===== src/rtl/instr_assembler.sv =====
// Fetch-side instruction assembler: predecodes 6502/65C02 length, gathers bytes, FIFO-buffers.
// Ports: clk, rst_n, flush, in_valid/in_ready/in_data/in_pc, out_valid/out_ready/out_opcode/out_operand/out_len/out_pc/out_jam.
module instr_assembler #(
  parameter int DEPTH  = 4,
  parameter int CMOS   = 0,
  parameter int ADDR_W = 16
) (
  input  logic              clk,
  input  logic              rst_n,
  input  logic              flush,
  input  logic              in_valid,
  output logic              in_ready,
  input  logic [7:0]        in_data,
  input  logic [ADDR_W-1:0] in_pc,
  output logic              out_valid,
  input  logic              out_ready,
  output logic [7:0]        out_opcode,
  output logic [15:0]       out_operand,
  output logic [1:0]        out_len,
  output logic [ADDR_W-1:0] out_pc,
  output logic              out_jam
);

  localparam int PW = $clog2(DEPTH);
  localparam int CW = $clog2(DEPTH + 1);
  localparam logic [CW-1:0] FULL = CW'(DEPTH);

  typedef struct packed {
    logic [7:0]        opcode;
    logic [15:0]       operand;
    logic [1:0]        len;
    logic [ADDR_W-1:0] pc;
    logic              jam;
  } entry_t;

  typedef enum logic [1:0] {
    S_OPC,
    S_OP1,
    S_OP2
  } state_t;

  state_t            state;
  state_t            next_state;
  logic [7:0]        opc_q;
  logic [ADDR_W-1:0] pc_q;
  logic [1:0]        len_q;
  logic              jam_q;
  logic [7:0]        lo_q;

  entry_t            mem [DEPTH];
  logic [PW-1:0]     wr_ptr;
  logic [PW-1:0]     rd_ptr;
  logic [CW-1:0]     count;

  logic [1:0]        dec_len;
  logic              dec_jam;
  logic              xfer_in;
  logic              push;
  logic              pop;
  entry_t            entry;
  entry_t            head;

  assign in_ready  = rst_n && (count < FULL);
  assign out_valid = (count != '0);
  assign xfer_in   = in_valid && in_ready && !flush;
  assign pop       = out_valid && out_ready && !flush;

  always_comb begin
    dec_len = 2'd2;
    dec_jam = 1'b0;
    if (in_data == 8'h00 || in_data == 8'h40 ||
        in_data == 8'h60 ||
        (in_data[3:2] == 2'b10 && !in_data[0])) begin
      dec_len = 2'd1;
    end else if (CMOS == 0 &&
                 ((!in_data[7] && in_data[4:0] == 5'b00010) ||
                  in_data[4:0] == 5'b10010)) begin
      dec_len = 2'd1;
      dec_jam = 1'b1;
    end else if (in_data == 8'h20 ||
                 in_data[4:2] == 3'b011 ||
                 (in_data[4:2] == 3'b110 && in_data[0]) ||
                 in_data[4:2] == 3'b111) begin
      dec_len = 2'd3;
    end
  end

  always_comb begin
    next_state = state;
    push       = 1'b0;
    entry      = '0;
    unique case (state)
      S_OPC: begin
        if (xfer_in) begin
          if (dec_len == 2'd1) begin
            push  = 1'b1;
            entry = '{in_data, 16'h0000, 2'd1, in_pc, dec_jam};
          end else begin
            next_state = S_OP1;
          end
        end
      end
      S_OP1: begin
        if (xfer_in) begin
          if (len_q == 2'd2) begin
            push       = 1'b1;
            entry      = '{opc_q, {8'h00, in_data}, 2'd2, pc_q, jam_q};
            next_state = S_OPC;
          end else begin
            next_state = S_OP2;
          end
        end
      end
      S_OP2: begin
        if (xfer_in) begin
          push       = 1'b1;
          entry      = '{opc_q, {in_data, lo_q}, 2'd3, pc_q, jam_q};
          next_state = S_OPC;
        end
      end
      default: next_state = S_OPC;
    endcase
  end

  always_ff @(posedge clk or negedge rst_n) begin
    if (!rst_n) begin
      state <= S_OPC;
    end else if (flush) begin
      state <= S_OPC;
    end else begin
      state <= next_state;
    end
  end

  always_ff @(posedge clk or negedge rst_n) begin
    if (!rst_n) begin
      opc_q <= '0;
      pc_q  <= '0;
      len_q <= '0;
      jam_q <= 1'b0;
      lo_q  <= '0;
    end else begin
      if (xfer_in && state == S_OPC) begin
        opc_q <= in_data;
        pc_q  <= in_pc;
        len_q <= dec_len;
        jam_q <= dec_jam;
      end
      if (xfer_in && state == S_OP1) begin
        lo_q <= in_data;
      end
    end
  end

  always_ff @(posedge clk or negedge rst_n) begin
    if (!rst_n) begin
      for (int i = 0; i < DEPTH; i++) begin
        mem[i] <= '0;
      end
      wr_ptr <= '0;
      rd_ptr <= '0;
      count  <= '0;
    end else if (flush) begin
      wr_ptr <= '0;
      rd_ptr <= '0;
      count  <= '0;
    end else begin
      if (push) begin
        mem[wr_ptr] <= entry;
        wr_ptr      <= wr_ptr + PW'(1);
      end
      if (pop) begin
        rd_ptr <= rd_ptr + PW'(1);
      end
      unique case ({push, pop})
        2'b10:   count <= count + CW'(1);
        2'b01:   count <= count - CW'(1);
        default: count <= count;
      endcase
    end
  end

  // Head entry comes straight from the storage flops; reset clears them,
  // so all head fields read zero while rst_n is low.
  assign head        = mem[rd_ptr];
  assign out_opcode  = head.opcode;
  assign out_operand = head.operand;
  assign out_len     = head.len;
  assign out_pc      = head.pc;
  assign out_jam     = head.jam;

endmodule


===== config.mk =====
export PLATFORM = ihp-sg13g2
export DESIGN_NAME = instr_assembler
export DESIGN_NICKNAME = d
export VERILOG_FILES = /design/src/rtl/instr_assembler.sv
export SDC_FILE = /design/constraint.sdc
export NUM_CORES = 1
export LEC_CHECK = 0
export ABC_AREA = 1
export ABC_CLOCK_PERIOD_IN_PS = 2600
export BUFFER_PORTS_ARGS = -buffer_cell sg13g2_buf_1
export CAP_MARGIN = 5
export CORE_ASPECT_RATIO = 0.8
export CORE_MARGIN = 20
export CORE_UTILIZATION = 64
export CTS_CLUSTER_DIAMETER = 40
export DETAILED_ROUTE_END_ITERATION = 12
export PLACE_DENSITY = 0.9
export SLEW_MARGIN = 20
export SYNTH_ARGS = -nofsm -noshare
export SYNTH_HDL_FRONTEND = slang
export SYNTH_SLANG_ARGS = --single-unit

===== constraint.sdc =====
create_clock -name clk -period 2.6 [get_ports clk]
set_clock_uncertainty 0.2 [all_clocks]
set_input_delay 0.26 -clock clk [delete_from_list [all_inputs] [get_ports clk]]
set_output_delay 0.26 -clock clk [all_outputs]
set_load 0.1 [all_outputs]

# Yosys cells after proc, flatten, opt, wreduce, memory -nomap -nowiden
# Index checks and enable logic that the tools add are counted.
# totals
ff_bits	216
input_bits	29
out_inout_bits	45
word_cells	124
# op_classes
addsub	4
magnitude_cmp	4
n_eq_ne	19
muxes	36
bitwise_logic	3
reduce_logical	29
# ops
cell	n
$mux 43	8
$bwmux 172	1
$pmux 43 s3	1
$bmux 43 s2	1
$demux 43 s2	1
$mux 2	12
$eq 8x7->1 const B	2
$ne 3x3->1 const B	4
$logic_and 1x1->1	11
$eq 2x2->1 const B	4
$eq 8x6->1 const B	1
$logic_not 8->1	1
$mux 1	8
$logic_or 1x1->1	7
$eq 2x1->1 const B	3
$eq 3x3->1 const B	2
$ge 3x3->1 const B	2
$not 2->3	2
$pmux 2 s3	1
$pmux 3 s2	1
$reduce_bool 3->1	2
$eq 5x2->1 const B	1
$eq 5x5->1 const B	1
$add 2x1->2 const B	2
13 further kinds	16

# Logic depth before layout (Yosys ltp)
# depth
ltp_word	14
depth_mapped	15
ltp_nobuf	14

# Least setup slack after synthesis
# No wires, ideal clock.
# synth_timing
path_kind	input -> register
from	in rst_n
to	reg mem[154] (netlist bit)
setup_ps	129
arrival_ps	1591
slack_ps	680
stages	14
path_buffers	4
path_cell_list	inv_2 -> nor2_2 -> and2_1 -> buf_8 -> nand3_1 -> nor2_2 -> nand2_2 -> nand2_2 -> nand2b_2 -> nor2_2 -> buf_8 -> buf_16 -> buf_16 -> a21oi_1
# synth_between
elab_chain_cells	6
# synth_rtl
element	line	source
start, declared	9	input logic rst_n,
$logic_and 1x1->1 (*)	63	assign in_ready = rst_n && (count < FULL);
net in_ready	12	output logic in_ready,
$logic_and 1x1->1 (*) (2 in series)	65	assign xfer_in = in_valid && in_ready && !flush;
$mux 43 (tied with other cells)	115	if (xfer_in) begin
$pmux 43 s3 / $pmux 1 s3 (equally long branches)	92	unique case (state)
$bwmux 172 / $reduce_and 2->1 (equally long branches)	-	
end signal, assigned by index	169	mem[wr_ptr] <= entry;
end, declared	50	entry_t mem [DEPTH];
# Mark *: on every way through the listed nets, which the timed path passes. The rest lies on a longest branch.
# A chain may end at the register's enable or synchronous reset.

# Worst setup path in the final report
# layout_timing
from	reg rd_ptr[0]
to	out out_opcode[0]
# layout_between
elab_chain_cells	4
# layout_rtl
element	line	source
start, declared	52	logic [PW-1:0] rd_ptr;
start signal, assigned	173	rd_ptr <= rd_ptr + PW'(1);
$not 2->3 (implied by the code)	185	assign head = mem[rd_ptr];
$bmux 43 s2	185	
$mux 43 (implied by the code) (2 in series)	185	
end, declared	17	output logic [7:0] out_opcode,
# No other way between the ends. The select of a mux whose other input is x is not followed.

==> qor.yml <==
sta:
  slew_headroom: 0.815
  tightest_slew_ps: 465
  finalHoldViolCount: 0
  period_needed_ps: 2350
  setup_viol_count_final: 0
  hold_slack_ps: 38.6
  rsz0062_at_grt: "false"
  setup_tns_ps: 0
  maxSlewViolCount: 0
  fanout_violations: 0
  fin_crit_sh: 0.903
  fmaxAchievable_mhz: 426
  worst_slack_ps: 252
logic_synthesis:
  yosysTopAreaCell: "dfrbpq_1"
  yosysMostFrequentCell: "dfrbpq_1"
  yosysSeqAreaShare: 0.561
  synth_flop_cell: "dfrbpq_1"
  syn_inst: 1063
  syn_nets: 1092
  yosys_warnings: 1
  synth_top_area_frac: 0.561
  synth.cell_area_um2: 18900
  synth.distinct_cells: 29
  synth_area_per_cell_um2: 17.7
  synth_area_leaders: "dfrbpq_1, a21oi_1, nand2_1"
  ys_top_cells_by_count: "dfrbpq_1, a21oi_1, nand2_1"
  ys_ff_latch: 216
clocking:
  cts_max_level: 3
  cts_resized: 0
  cts_root_buf: "buf_8"
  postCtsSetupRepairBufs: 0
  cts.sinks: 216
  cts_tree: "built"
  clkLatencyLatePin_ps: 300
  clock_path_buffers: 3
  cts_buffers: 42
  clkTransAtPathRegs_ps: 30
final_layout:
  synthToLayoutAreaGrowth_pct: 14.4
  n_antenna_cell: 0
  nets: 1292
  regArea_um2: 10600
  layout-drive-gt1-share: 0.117
  multi_input_area_um2: 6530
  nFillCells: 1039
pwr:
  swShare: 0.309
  switching_power_mw: 4.03
  intPower_mw: 9.04
  p_clk_frac: 0.294
  power_frac_seq: 0.456
  leakage_nw: 604
  p_per_area_nw_per_um2: 606
  power_frac_comb: 0.250
  ir_drop_uv: 12900
global_route:
  grt_max_degree: 9
  track_usage: 0.117
  grt_overflow: 0
  antenna_found_initial: 0
  grt_pass1_wl_mm: 62.8
  grt_pass1_vias: 9008
worst_setup_path:
  crit_fanout: 8
  cp.required_ps: 2140
  crit_arrival_ps: 1890
  worstSetupPathType: "reg2out"
  critPathCaptureType: "output port"
  start_kind: "register"
detailed_routing:
  post-route-drc-count: 0
  post_drt_wl_per_cell_um: 31.2
  routed_wl_mm: 40.2
  viasPerCell: 7.10
  detail-route-antenna-nets: 0
  num_vias: 9143
  drt_pass1_iterations: 5
  drt_iter0_drc: 790
placed_design:
  dp_hpwl_mm: 26.7
  portBuffers: 73
  routabilityCongestion: 0.498
  dp_slack_ps: 367
floorplanning:
  num_io_pins: 74
  dieArea_um2: 44900
  chipHeight_um: 194
  initial_core_util: 0.668
  taps: 0
  std_cell_rows: 39
  die_w_um: 232
  core-area_um2: 28200
job:
  drv_cap: 0
worst_hold_path:
  min_path_type: "in2async"
status:
  outcome: "finished clean"
registers in the layout, indices dropped and copies added (netlist names), 2 cells and up:
| signal | count |
|---|---|
| mem | 172 |
| pc_q | 16 |
| lo_q | 8 |
| opc_q | 8 |
| count | 3 |
| len_q | 2 |
| rd_ptr | 2 |
| state | 2 |
| wr_ptr | 2 |
cells in the final DEF, fill, tap and decap left out, types with 9 or more instances in the layout:
cell type,count
o21ai_1,66
inv_1,32
nor2_2,9
buf_2,40
mux2_1,17
nor2_1,136
buf_16,42
a22oi_1,74
buf_1,181
dfrbpq_1,216
dlygate4sd3_1,17
buf_8,12
a21oi_2,24
nand2_1,177
nand3_1,10
inv_2,10
a21oi_1,199
final timing paths:
path                                             from                   end  slack (ps)  depth (start not counted)
worst max-delay path            rd_ptr[0]$_DFFE_PN0P_         out_opcode[0]         250                          7
worst min-delay path                            rst_n   mem[54]$_DFFE_PN0P_          40                          1
worst max register to register   count[2]$_DFFE_PN0P_   mem[53]$_DFFE_PN0P_         540                         13
worst min register to register    mem[22]$_DFFE_PN0P_   mem[22]$_DFFE_PN0P_          90                          2
max in group asynchronous                       rst_n   mem[75]$_DFFE_PN0P_         780                          7
min in group clk                           in_data[6]  opc_q[6]$_DFFE_PN0P_          80                          3
through the flow:
stage,power (mW),cells,utilization,area (um^2)
after global placement,9.07,1202,0.675,19000
after global routing,13.4,1287,0.764,21600
after floorplan,8.42,1063,-,18900
final,13.1,1287,0.764,21600
after detailed placement,9.16,1202,0.675,19000
after CTS,13.1,1287,0.764,21600
power groups by stage:
stage / combinational, mW / clock, mW / sequential (mW)
global placement: 3.13 / 0 / 5.94
detailed placement: 3.20 / 0 / 5.96
finish: 3.27 / 3.84 / 5.96
global route: 3.48 / 3.95 / 6.01
floorplan: 2.55 / 0 / 5.87
CTS: 3.28 / 3.82 / 5.95
kinds of logic (layout without fill, tap and decap cells):
logic type / count (synthesis) / count (layout) / share of synthesized area
buf+inv: 117 / 341 / 0.0930
mux: 17 / 17 / 0.0164
simple gates: 349 / 349 / 0.140
compound gates: 363 / 363 / 0.189
xor+xnor: 1 / 1 / 0.000770
flops: 216 / 216 / 0.561
layout make-up:
| type | count | area share |
|---|---|---|
| Inverter | 33 | 0.0100 |
| Timing Repair Buffer | 240 | 0.0927 |
| Multi-Input combinational cell | 730 | 0.302 |
| Clock inverter | 16 | 0.00530 |
| Clock buffer | 52 | 0.0992 |
| Sequential cell | 216 | 0.490 |
routing by layer:
metal / vias up / part of all wire / track usage / routed length, um
Metal5: - / 0.00097 / 0 / 39
Metal4: 10 / 0.071 / 0.00957 / 2870
Metal3: 521 / 0.43 / 0.175 / 17100
Metal2: 4377 / 0.50 / 0.303 / 20200
Metal1: 4235 / - / - / -
worst max-delay path, cell delays in order, from the launching register on:
cell	delay [ps]
dfrbpq_1	200
buf_1	160
buf_1	190
buf_1	220
buf_1	200
a21oi_1	110
a22oi_1	120
buf_1	370
what timing repair did:
item                                    in CTS  in global routing
hold buffers                                17                  0
endpoints found under the setup margin       0                  0
hold endpoints to repair                    17                  0
Note: power is estimated with default switching activity, not from simulation.
